[config.mk]
export PLATFORM = ihp-sg13g2
export DESIGN_NAME = pll_lock_sequencer_flat
export DESIGN_NICKNAME = d
export VERILOG_FILES = /design/src/rtl/pll_seq_pkg.sv /design/src/rtl/pll_lock_sequencer_if.sv /design/src/rtl/pll_seq_sync.sv /design/src/rtl/pll_lock_sequencer.sv /design/src/flat_wrapper.sv
export SDC_FILE = /design/constraint.sdc
export NUM_CORES = 1
export LEC_CHECK = 0
export BUFFER_PORTS_ARGS = -buffer_cell sg13g2_buf_2
export CAP_MARGIN = 15
export CORE_ASPECT_RATIO = 0.9
export CORE_UTILIZATION = 40
export CTS_CLUSTER_DIAMETER = 120
export DETAILED_ROUTE_END_ITERATION = 8
export GPL_TIMING_DRIVEN = 0
export PLACE_DENSITY = 0.69
export SYNTH_ARGS = -nofsm -noshare
export SYNTH_HDL_FRONTEND = slang
export SYNTH_SLANG_ARGS = --single-unit
[constraint.sdc]
create_clock -name clock -period 3.4 [get_ports clock]
set_input_delay 1.02 -clock clock [delete_from_list [all_inputs] [get_ports clock]]
set_output_delay 1.02 -clock clock [all_outputs]
set_load 0.05 [all_outputs]
[src/rtl/pll_seq_pkg.sv]
// Shared types and helpers for the PLL lock sequencer.
package pll_seq_pkg;

    typedef enum logic [2:0] {
        ST_PLLRST = 3'd0,
        ST_WAIT   = 3'd1,
        ST_STABLE = 3'd2,
        ST_HOLD   = 3'd3,
        ST_RUN    = 3'd4,
        ST_FAIL   = 3'd5
    } seq_state_t;

    // Counter width needed to reach (largest count - 1); at least one bit.
    function automatic int unsigned cnt_width(input int unsigned a,
                                              input int unsigned b,
                                              input int unsigned c,
                                              input int unsigned d);
        int unsigned m;
        m = a;
        if (b > m) m = b;
        if (c > m) m = c;
        if (d > m) m = d;
        return (m < 2) ? 1 : $clog2(m);
    endfunction

endpackage

[src/rtl/pll_lock_sequencer_if.sv]
// Signal bundle between the sequencer, the PLL and the PLL clock domain.
interface pll_lock_sequencer_if;
    logic       pll_lock;
    logic       pll_resetb;
    logic       sys_reset;
    logic       locked;
    logic       fail;
    logic [3:0] retries;

    modport master (
        input  pll_lock,
        output pll_resetb, sys_reset, locked, fail, retries
    );

    modport slave (
        output pll_lock,
        input  pll_resetb, sys_reset, locked, fail, retries
    );
endinterface

[src/rtl/pll_seq_sync.sv]
// Two-flop synchroniser for the asynchronous PLL LOCK pin.
module pll_seq_sync (
    input  logic clock,
    input  logic reset,
    input  logic din,
    output logic dout
);
    logic meta;

    // Shift the raw input through two flops; cleared by reset.
    always_ff @(posedge clock) begin
        if (reset) begin
            meta <= 1'b0;
            dout <= 1'b0;
        end else begin
            meta <= din;
            dout <= meta;
        end
    end
endmodule

[src/rtl/pll_lock_sequencer.sv]
// PLL reset / lock qualification sequencer for an iCE40 SB_PLL40.
// Optional build macro PLL_SEQ_RELOCK_EN: loss of lock in RUN restarts the
// full sequence with a PLL reset pulse instead of re-qualifying lock.
module pll_lock_sequencer
    import pll_seq_pkg::*;
#(
    parameter int unsigned PLL_RST_CYCLES     = 16,
    parameter int unsigned LOCK_TIMEOUT       = 65535,
    parameter int unsigned LOCK_STABLE_CYCLES = 1024,
    parameter int unsigned RESET_HOLD_CYCLES  = 256,
    parameter int unsigned MAX_RETRIES        = 3
) (
    input  logic                  clock,
    input  logic                  reset,
    pll_lock_sequencer_if.master  bus
);
    localparam int unsigned CW = cnt_width(PLL_RST_CYCLES, LOCK_TIMEOUT,
                                           LOCK_STABLE_CYCLES, RESET_HOLD_CYCLES);

    localparam logic [CW-1:0] RST_LAST    = CW'(PLL_RST_CYCLES - 1);
    localparam logic [CW-1:0] TO_LAST     = CW'(LOCK_TIMEOUT - 1);
    localparam logic [CW-1:0] STABLE_LAST = CW'(LOCK_STABLE_CYCLES - 1);
    localparam logic [CW-1:0] HOLD_LAST   = CW'(RESET_HOLD_CYCLES - 1);
    localparam logic [3:0]    MAX_R       = 4'(MAX_RETRIES);

    seq_state_t    state, state_nx;
    logic [CW-1:0] cnt, cnt_nx;
    logic [3:0]    retries_q, retries_nx;
    logic          lock_s;

    logic pll_resetb_q, sys_reset_q, locked_q, fail_q;
    logic pll_resetb_nx, sys_reset_nx, locked_nx, fail_nx;

    pll_seq_sync u_sync (
        .clock (clock),
        .reset (reset),
        .din   (bus.pll_lock),
        .dout  (lock_s)
    );

    // Next state, counter, retry count and the Moore outputs of the next state.
    always_comb begin
        state_nx   = state;
        retries_nx = retries_q;

        case (state)
            ST_PLLRST: begin
                if (cnt == RST_LAST) state_nx = ST_WAIT;
            end
            ST_WAIT: begin
                if (lock_s) begin
                    state_nx = ST_STABLE;
                end else if (cnt == TO_LAST) begin
                    retries_nx = (retries_q == MAX_R) ? retries_q : retries_q + 4'd1;
                    state_nx   = (retries_nx == MAX_R) ? ST_FAIL : ST_PLLRST;
                end
            end
            ST_STABLE: begin
                if (!lock_s)                 state_nx = ST_WAIT;
                else if (cnt == STABLE_LAST) state_nx = ST_HOLD;
            end
            ST_HOLD: begin
                if (!lock_s)               state_nx = ST_WAIT;
                else if (cnt == HOLD_LAST) state_nx = ST_RUN;
            end
            ST_RUN: begin
                if (!lock_s) begin
`ifdef PLL_SEQ_RELOCK_EN
                    state_nx   = ST_PLLRST;
                    retries_nx = '0;
`else
                    state_nx   = ST_WAIT;
`endif
                end
            end
            ST_FAIL: begin
                state_nx = ST_FAIL;
            end
            default: begin
                state_nx = ST_PLLRST;
            end
        endcase

        if (state_nx == ST_RUN && state != ST_RUN) retries_nx = '0;

        if (state_nx != state)
            cnt_nx = '0;
        else if (state == ST_RUN || state == ST_FAIL)
            cnt_nx = cnt;
        else
            cnt_nx = cnt + CW'(1);

        // Outputs are decoded from the next state so they register together with it.
        pll_resetb_nx = (state_nx != ST_PLLRST);
        sys_reset_nx  = (state_nx != ST_RUN);
        locked_nx     = (state_nx == ST_RUN);
        fail_nx       = (state_nx == ST_FAIL);
    end

    // State, counter, retry and output registers.
    always_ff @(posedge clock) begin
        if (reset) begin
            state        <= ST_PLLRST;
            cnt          <= '0;
            retries_q    <= '0;
            pll_resetb_q <= 1'b0;
            sys_reset_q  <= 1'b1;
            locked_q     <= 1'b0;
            fail_q       <= 1'b0;
        end else begin
            state        <= state_nx;
            cnt          <= cnt_nx;
            retries_q    <= retries_nx;
            pll_resetb_q <= pll_resetb_nx;
            sys_reset_q  <= sys_reset_nx;
            locked_q     <= locked_nx;
            fail_q       <= fail_nx;
        end
    end

    assign bus.pll_resetb = pll_resetb_q;
    assign bus.sys_reset  = sys_reset_q;
    assign bus.locked     = locked_q;
    assign bus.fail       = fail_q;
    assign bus.retries    = retries_q;

endmodule
[src/flat_wrapper.sv]
// flat-port wrapper written by rule: the top's interface ports become plain ports
module pll_lock_sequencer_flat import pll_seq_pkg::*;
#(
    parameter int unsigned PLL_RST_CYCLES     = 16,
    parameter int unsigned LOCK_TIMEOUT       = 65535,
    parameter int unsigned LOCK_STABLE_CYCLES = 1024,
    parameter int unsigned RESET_HOLD_CYCLES  = 256,
    parameter int unsigned MAX_RETRIES        = 3
)
  (clock, reset, bus_pll_lock, bus_pll_resetb, bus_sys_reset, bus_locked, bus_fail, bus_retries);
  pll_lock_sequencer_if bus_i ();
  input  logic clock;
  input  logic reset;
  input wire logic [$bits(bus_i.pll_lock)-1:0] bus_pll_lock;
  output wire logic [$bits(bus_i.pll_resetb)-1:0] bus_pll_resetb;
  output wire logic [$bits(bus_i.sys_reset)-1:0] bus_sys_reset;
  output wire logic [$bits(bus_i.locked)-1:0] bus_locked;
  output wire logic [$bits(bus_i.fail)-1:0] bus_fail;
  output wire logic [$bits(bus_i.retries)-1:0] bus_retries;
  assign bus_i.pll_lock = bus_pll_lock;
  assign bus_pll_resetb = bus_i.pll_resetb;
  assign bus_sys_reset = bus_i.sys_reset;
  assign bus_locked = bus_i.locked;
  assign bus_fail = bus_i.fail;
  assign bus_retries = bus_i.retries;
  pll_lock_sequencer #(.PLL_RST_CYCLES(PLL_RST_CYCLES), .LOCK_TIMEOUT(LOCK_TIMEOUT), .LOCK_STABLE_CYCLES(LOCK_STABLE_CYCLES), .RESET_HOLD_CYCLES(RESET_HOLD_CYCLES), .MAX_RETRIES(MAX_RETRIES)) u_core (.clock(clock), .reset(reset), .bus(bus_i));
endmodule
==> flow_summary.ini, run 1 <==
[run_status]
status = complete, no violations

[synth]
synth_top_cell_area_share_pct = 48.72
synth_comb_area_leader = simple AND/OR/NAND/NOR gates
synth-simple-area-share_pct = 33.29
synthMuxAreaShare_pct = 0.6223
synth-xor-area-share_pct = 8.463
yosysMostFrequentCell = dfrbpq_1
syn-instance-count = 167
avgSynthCellArea_um2 = 17.46
ys.flop_type = dfrbpq_1
synth_compound_area_share_pct = 4.604
yosys-top-cells-area = dfrbpq_1, xor2_1, nor3_2, nor2_1, nand4_1
synth_common_cells = dfrbpq_1, nor2_1, xor2_1, nand2_1
synth_top_area_cell = dfrbpq_1
ys_ff_latch = 29
syn-cell-area_um2 = 2916
yosysSeqAreaShare_pct = 48.72
synth_warnings = 1
synth_cell_types = 32

[setup_path]
critPathArrivalTime_ns = 2.01
path_class = in -> reg
critPathLaunchType = input port
crit_required_ns = 3.49
path_max_fanout = 8
end_kind = register

[timing]
drv_fanout = 0
hold_viol = 0
slew_headroom_pct = 87.87
period_needed_ns = 1.924
slew_violations = 0
setup_viol = 0
clock_skew_ns = 0.004126
setup_tns_ns = 0
rsz0062_at_grt = no
fmax_mhz = 519.7
period_share_pct = 56.59
worst_pin_slew_ns = 0.3040

[placement]
io_buffers = 10
gp_congestion = 0.4469
hpwl_um = 3131

[routing]
dr.first_iter.drc_count = 52
wl_per_cell_um = 19.07
drt-total-wl_um = 4177
drc = 0
vias = 1242
drt_first_pass_iters = 4
viasPerCell = 5.671
ant_nets = 0

[finish]
syn_to_final_growth_pct = 15.62
antenna_cells = 0
layout.nets = 221
layout-drive-gt1-share_pct = 16.44

[grt]
grt_antenna_before_repair = 0
busiest_layer = Metal2
grt_pass1_wl_um = 7135
metal2_usage_pct = 10.81
grt_overflow = 0
grt_start_max_net_pins = 9
grt_use_metal3_pct = 7.626
use_metal4_pct = 0
grt_pass1_vias = 1286
track_usage_pct = 4.520

[hold_path]
min_path_type = reg -> reg

[clock_tree]
cts_buffers = 9
clockRootBuffer = buf_4
cts_tree = done
ctsHoldBuffers = 0
cts_setup_buffers = 0
clockBufferDepth = 2
clkTransAtPathRegs_ns = 0.04
clkLatencyLatePin_ns = 0.22
h-tree-depth = 3
cts_resized = 0
numClockSinks = 29

[die]
core_region_area_um2 = 7087
fp.dieW_um = 125.0
ios = 11
rows = 21
dieArea_um2 = 14500
initial_core_util_pct = 41.14
die_h_um = 116.0
tap-cell-count = 0

[flow_run]
drv_cap = 0

[power]
p_leak_nw = 244.3
total_power_w = 0.0006646
ir_drop_uv = 2181
power.density_nw_per_um2 = 197.2
-- critical path: stages --
cell and delay (ns):
buf_2 0.09, a21oi_1 0.08, o21ai_1 0.05, nor2_1 0.06
nand4_1 0.12, buf_2 0.14, buf_1 0.12, buf_1 0.22
nor3_2 0.12
-- layout by cell type, fill, tap and decap left out, types with 4 or more instances in the layout --
master / count
dfrbpq_1: 29
tiehi: 29
nor2_1: 15
xor2_1: 13
buf_2: 12
nand2_1: 12
nand3_1: 10
nor3_2: 10
nand4_1: 9
nor3_1: 9
buf_4: 9
and2_1: 8
nor2b_1: 8
inv_1: 6
a21oi_1: 6
buf_1: 4
xnor2_1: 4
-- state kept, by name, summed over array words and instances, names as in the netlist --
register	flops
u_core.u_sync.meta	1
u_core.bus.sys_reset	1
u_core.u_sync.dout	1
u_core.bus.retries	4
u_core.bus.locked	1
u_core.bus.pll_resetb	1
u_core.state	3
u_core.bus.fail	1
u_core.cnt	16
-- worst paths after layout --
| check | startpoint | to | slack, ns | cells past startpoint |
|---|---|---|---|---|
| max | reset | u_core.cnt[6] | 1.48 | 9 |
| min reg2reg | u_core.u_sync.meta | u_core.u_sync.dout | 0.26 | 1 |
| max reg2reg | u_core.cnt[8] | u_core.cnt[13] | 1.52 | 9 |
| min | u_core.u_sync.meta | u_core.u_sync.dout | 0.26 | 1 |
-- metrics by stage --
stage          utilization [%]  instances  hold slack [ns]  cell area (µm²)  setup slack [ns]
2_1_floorplan                -        195           0.2432             3119             1.575
3_3_place_gp             45.29        205           0.2481             3210             1.340
3_5_place_dp             45.49        207           0.2516             3224             1.243
4_1_cts                  47.57        219           0.2617             3371             1.478
5_1_grt                  47.57        219           0.2763             3371             1.370
6_report                 47.57        219           0.2590             3371             1.476
-- cells by family (layout without fill, tap and decap cells) --
group	after synthesis	count (layout)
and+or+nand+nor	97	97
DFF	29	29
xor gates and xnor gates	17	17
AOI/OAI and AO/OA	13	13
buffers and inverters	9	33
other	1	29
muxes	1	1
-- power by group --
part	switching, W	internal [W]
logic	0.0000103	0.00000489
registers	0.00000289	0.000464
clock network	0.0000832	0.0000991
-- metal layers --
layer	vias to the layer above	part of all wire (%)	wire [µm]
Metal4	2	1.6	68
Metal3	14	46	1923
Metal1	680	-	-
Metal2	546	52	2160
Metal5	-	0.60	25
-- cell type report --
class	instances	area [µm²]
Multi-Input combinational cell	128	1370
Inverter	3	16.33
Timing Repair Buffer	12	105.2
Fill cell	420	3716
Buffer	6	101.6
Tie cell	29	210.5
Sequential cell	29	1421
Clock inverter	3	16.33
Clock buffer	9	130.6
(Power assumes the default switching activity.)
==> inputs of run 2 (changes only) <==
Clock period 3.4 ns to 1.9 ns, I/O delays scaled along.
==> flow_summary.ini, run 2 (synthesized netlist as in run 1, its figures left out) <==
[run_status]
status = complete, no violations

[timing]
clock_skew_ns = 0.004618
period_share_pct = 92.30
slew_headroom_pct = 87.86
hold_viol = 0
setup_tns_ns = 0
period_needed_ns = 1.754
setup_viol = 0
worst_pin_slew_ns = 0.3044
slew_violations = 0
rsz0062_at_grt = no
drv_fanout = 0
fmax_mhz = 570.2

[placement]
hpwl_um = 3131
gp_congestion = 0.4469
placed_cell_area_um2 = 3224
io_buffers = 10

[flow_run]
drv_cap = 0

[die]
core_region_area_um2 = 7087
die_h_um = 116.0
tap-cell-count = 0
rows = 21
fp.dieW_um = 125.0
dieArea_um2 = 14500
ios = 11
initial_core_util_pct = 41.14

[routing]
wl_per_cell_um = 18.99
vias = 1246
drt-total-wl_um = 4158
metal3_length_um = 1945
drc = 0
metal4_length_um = 67
drt_first_pass_iters = 4
ant_nets = 0
dr.first_iter.drc_count = 41
viasPerCell = 5.689
metal2_length_um = 2120

[clock_tree]
numClockSinks = 29
clkTransAtPathRegs_ns = 0.04
h-tree-depth = 3
cts_buffers = 9
clockRootBuffer = buf_4
cts_tree = done
clkLatencyLatePin_ns = 0.22
cts_setup_buffers = 0
clockBufferDepth = 2

[setup_path]
crit_required_ns = 1.99
rr_worst_depth = 9
path_class = reg -> reg
critPathLaunchType = register
end_kind = register
critPathArrivalTime_ns = 1.85
path_max_fanout = 8

[grt]
track_usage_pct = 4.520
grt_antenna_before_repair = 0
grt_overflow = 0
grt_pass1_wl_um = 7135
grt_start_max_net_pins = 9
grt_pass1_vias = 1286

[power]
p_leak_nw = 244.4
power.density_nw_per_um2 = 352.5
ir_drop_uv = 3894

[finish]
fillers = 419
stdcell_area_um2 = 3373
top_register = u_core.cnt
layout.nets = 221
largest_reg_flops = 16
syn_to_final_growth_pct = 15.68
antenna_cells = 0
mostFrequentLayoutCells = dfrbpq_1, tiehi, nor2_1, buf_2, xor2_1
layout-drive-gt1-share_pct = 16.89

[hold_path]
min_path_type = reg -> reg
hold_depth = 1
[run 2: what timing repair did]
item / CTS / global route
setup endpoints to repair: 0 / 8
gates resized for setup: 0 / 1
hold buffers: 0 / 0
endpoints found under the hold margin: 0 / 0
[run 2: worst max-delay path, stage by stage, from the launching register on]
cell and delay (ns):
dfrbpq_1 0.22, and2_2 0.14, nand4_1 0.22, or4_1 0.26, a221oi_1 0.24, and2_1 0.17, buf_8 0.10, buf_16 0.07
buf_2 0.14, nor3_2 0.07
[run 2: through the flow]
| step | setup WS [ns] | hold slack, ns | util, % | power, W | cells |
|---|---|---|---|---|---|
| after global placement | 0.2898 | 0.2481 | 45.29 | 0.0008696 | 205 |
| after CTS | 0.01419 | 0.2617 | 47.57 | 0.001204 | 219 |
| after global routing | 0.01254 | 0.2763 | 47.59 | 0.001237 | 219 |
| final | 0.1462 | 0.2590 | 47.59 | 0.001189 | 219 |
| after floorplan | 0.4950 | 0.2432 | - | 0.0008633 | 195 |
| after detailed placement | 0.04296 | 0.2516 | 45.49 | 0.0008706 | 207 |
[run 2: layout make-up]
class / instances / area (µm²) / area share, %
tie cells: 29 / 210.5 / 6.240
repair buffers: 12 / 107.1 / 3.174
clock inverters: 3 / 16.33 / 0.4841
flip-flops and latches: 29 / 1421 / 42.12
plain buffers: 6 / 101.6 / 3.012
multi-input cells: 128 / 1370 / 40.61
inverters: 3 / 16.33 / 0.4841
clock buffers: 9 / 130.6 / 3.873
[run 2: final timing paths]
path,from,to,slack [ns]
max reg2reg,u_core.cnt[8],u_core.cnt[13],0.15
max,u_core.cnt[8],u_core.cnt[13],0.15
min reg2reg,u_core.u_sync.meta,u_core.u_sync.dout,0.26
min,u_core.u_sync.meta,u_core.u_sync.dout,0.26
[run 2: per-layer routing]
metal / track usage (%) / up-vias / part of all wire, %
Metal1: - / 680 / -
Metal2: 10.81 / 550 / 51
Metal3: 7.626 / 14 / 47
Metal4: 0 / 2 / 1.6
Metal5: 0 / - / 0.60
[run 2: report_power, final]
group | switching [W] | internal, W
Clock | 0.000149 | 0.000177
Sequential | 0.00000513 | 0.000830
Combinational | 0.0000183 | 0.00000876
Total | 0.000172 | 0.00102
==> inputs of run 3 (changes only) <==
Settings changed: CORE_MARGIN set to 20.
==> flow_summary.ini, run 3 (synthesized netlist as in run 1, its figures left out) <==
[run_status]
status = complete, no violations

[placement]
io_buffers = 10
dp.cells = 207
hpwl_um = 3114
gp_congestion = 0.4738

[setup_path]
crit_path_start = u_core.cnt[8]
path_class = reg -> reg
crit_required_ns = 2.00
rr_worst_depth = 9
path_cells = and2_2 > nand4_1 > or4_1 > a221oi_1 > and2_1 > buf_8 > buf_16 > buf_2 > nor3_2
critPathArrivalTime_ns = 1.84
path_max_fanout = 8
critPathLaunchType = register
regToRegStartpoint = u_core.cnt[8]
reg2reg_setup_slack_ns = 0.16
cpPeakStageDelay_ns = 0.27
end_kind = register
rr_endpoint = u_core.cnt[14]
crit_slowest_cell = or4_1
worstSetupEndpoint = u_core.cnt[14]

[die]
ios = 11
die_h_um = 121.0
tap-cell-count = 0
initial_core_util_pct = 42.97
core_region_area_um2 = 6786
dieArea_um2 = 15730
rows = 20
fp.dieW_um = 130.0

[routing]
drt_first_pass_iters = 4
drc = 0
viasPerCell = 5.525
dr.first_iter.drc_count = 29
wl_per_cell_um = 19.00
ant_nets = 0
routed.top_layer = Metal4
metal3_length_um = 1800
metal4_length_um = 18
metal2_length_um = 2342
drt-total-wl_um = 4162
vias = 1210

[power]
ir_drop_uv = 2962
seqPwrFrac_pct = 70.1
internal_power_w = 0.001016
power.density_nw_per_um2 = 353.3
pwr-share-comb_pct = 2.3
switching_share_pct = 14.69
clockPowerShare_pct = 27.6
p_sw_w = 0.0001751
p_leak_nw = 225.8

[timing]
period_share_pct = 91.63
clock_skew_ns = 0.007648
hold_viol = 0
drv_fanout = 0
rsz0062_at_grt = no
slew_violations = 0
setup_viol = 0
slew_headroom_pct = 87.25
worst_pin_slew_ns = 0.3198
setup_tns_ns = 0
period_needed_ns = 1.741
fmax_mhz = 574.4

[finish]
mostFrequentLayoutCells = dfrbpq_1, tiehi, nor2_1, buf_2, xor2_1
layout-drive-gt1-share_pct = 16.89
antenna_cells = 0
layout.nets = 221
top_register = u_core.cnt
largest_reg_flops = 16
fillers = 400
fin_cells = 219
syn_to_final_growth_pct = 15.68

[grt]
grt_pass1_vias = 1271
grt_start_max_net_pins = 9
grt_antenna_before_repair = 0
track_usage_pct = 4.054
grt_pass1_wl_um = 6948
grt_overflow = 0

[clock_tree]
clkTransAtPathRegs_ns = 0.04
clockRootBuffer = buf_4
clockBufferDepth = 2
cts_tree = done
h-tree-depth = 3
ctsHoldBuffers = 0
cts_buffers = 9
numClockSinks = 29
clkLatencyLatePin_ns = 0.23
cts_setup_buffers = 0

[flow_run]
drv_cap = 0

[hold_path]
min_path_type = reg -> reg
min_from = u_core.u_sync.meta
run 3: cell counts in the layout (fill, tap and decap cells not counted):
No cell type changed its count.
run 3: through the flow:
step	instance area, µm²	power, W	worst slack (ns)	hold slack, ns	util [%]
finish	3373	0.001192	0.1591	0.2542	49.71
global route	3373	0.001233	0.004931	0.2656	49.71
CTS	3371	0.001203	0.04250	0.2557	49.68
detailed placement	3224	0.0008706	0.06538	0.2492	47.51
global placement	3210	0.0008696	0.2856	0.2478	47.30
floorplan	3119	0.0008633	0.4950	0.2432	-
run 3: worst min-delay path by stage:
stage                     cells past startpoint  slack [ns]            endpoint
after floorplan                               1        0.24  u_core.u_sync.dout
after global placement                        1        0.25  u_core.u_sync.dout
after detailed placement                      1        0.25  u_core.u_sync.dout
after CTS                                     1        0.26  u_core.u_sync.dout
after global routing                          1        0.27  u_core.u_sync.dout
final                                         1        0.25  u_core.u_sync.dout
run 3: final cells by class:
class	count	area, µm²	share of cell area [%]
buffer	6	101.6	3.012
tie	29	210.5	6.240
sequential	29	1421	42.12
clock inverter	3	16.33	0.4841
inverter	3	16.33	0.4841
clock buffer	9	130.6	3.873
multi-input combinational	128	1370	40.61
timing repair buffer	12	107.1	3.174
run 3: critical path, delay by kind of cell (launching register included):
family,cells,cell delay (ns)
AOI/OAI and AO/OA,1,0.22
buffers and inverters,3,0.30
DFF,1,0.21
and+or+nand+nor,5,0.87
run 3: timing repair:
item,CTS,global route
hold endpoints to repair,0,0
gates resized for setup,0,1
endpoints found under the setup margin,0,8
run 3: routing by layer:
layer | vias to the layer above | global-route usage, %
Metal2 | 526 | 10.85
Metal3 | 4 | 6.119
Metal1 | 680 | -
Metal4 | 0 | 0
Metal5 | - | 0
run 3: power groups by stage:
stage | Clock, W | Combinational [W] | Sequential, W
detailed placement | 0 | 0.0000260 | 0.000845
CTS | 0.000341 | 0.0000261 | 0.000835
floorplan | 0 | 0.0000204 | 0.000843
global route | 0.000366 | 0.0000311 | 0.000835
finish | 0.000329 | 0.0000268 | 0.000836
global placement | 0 | 0.0000252 | 0.000844
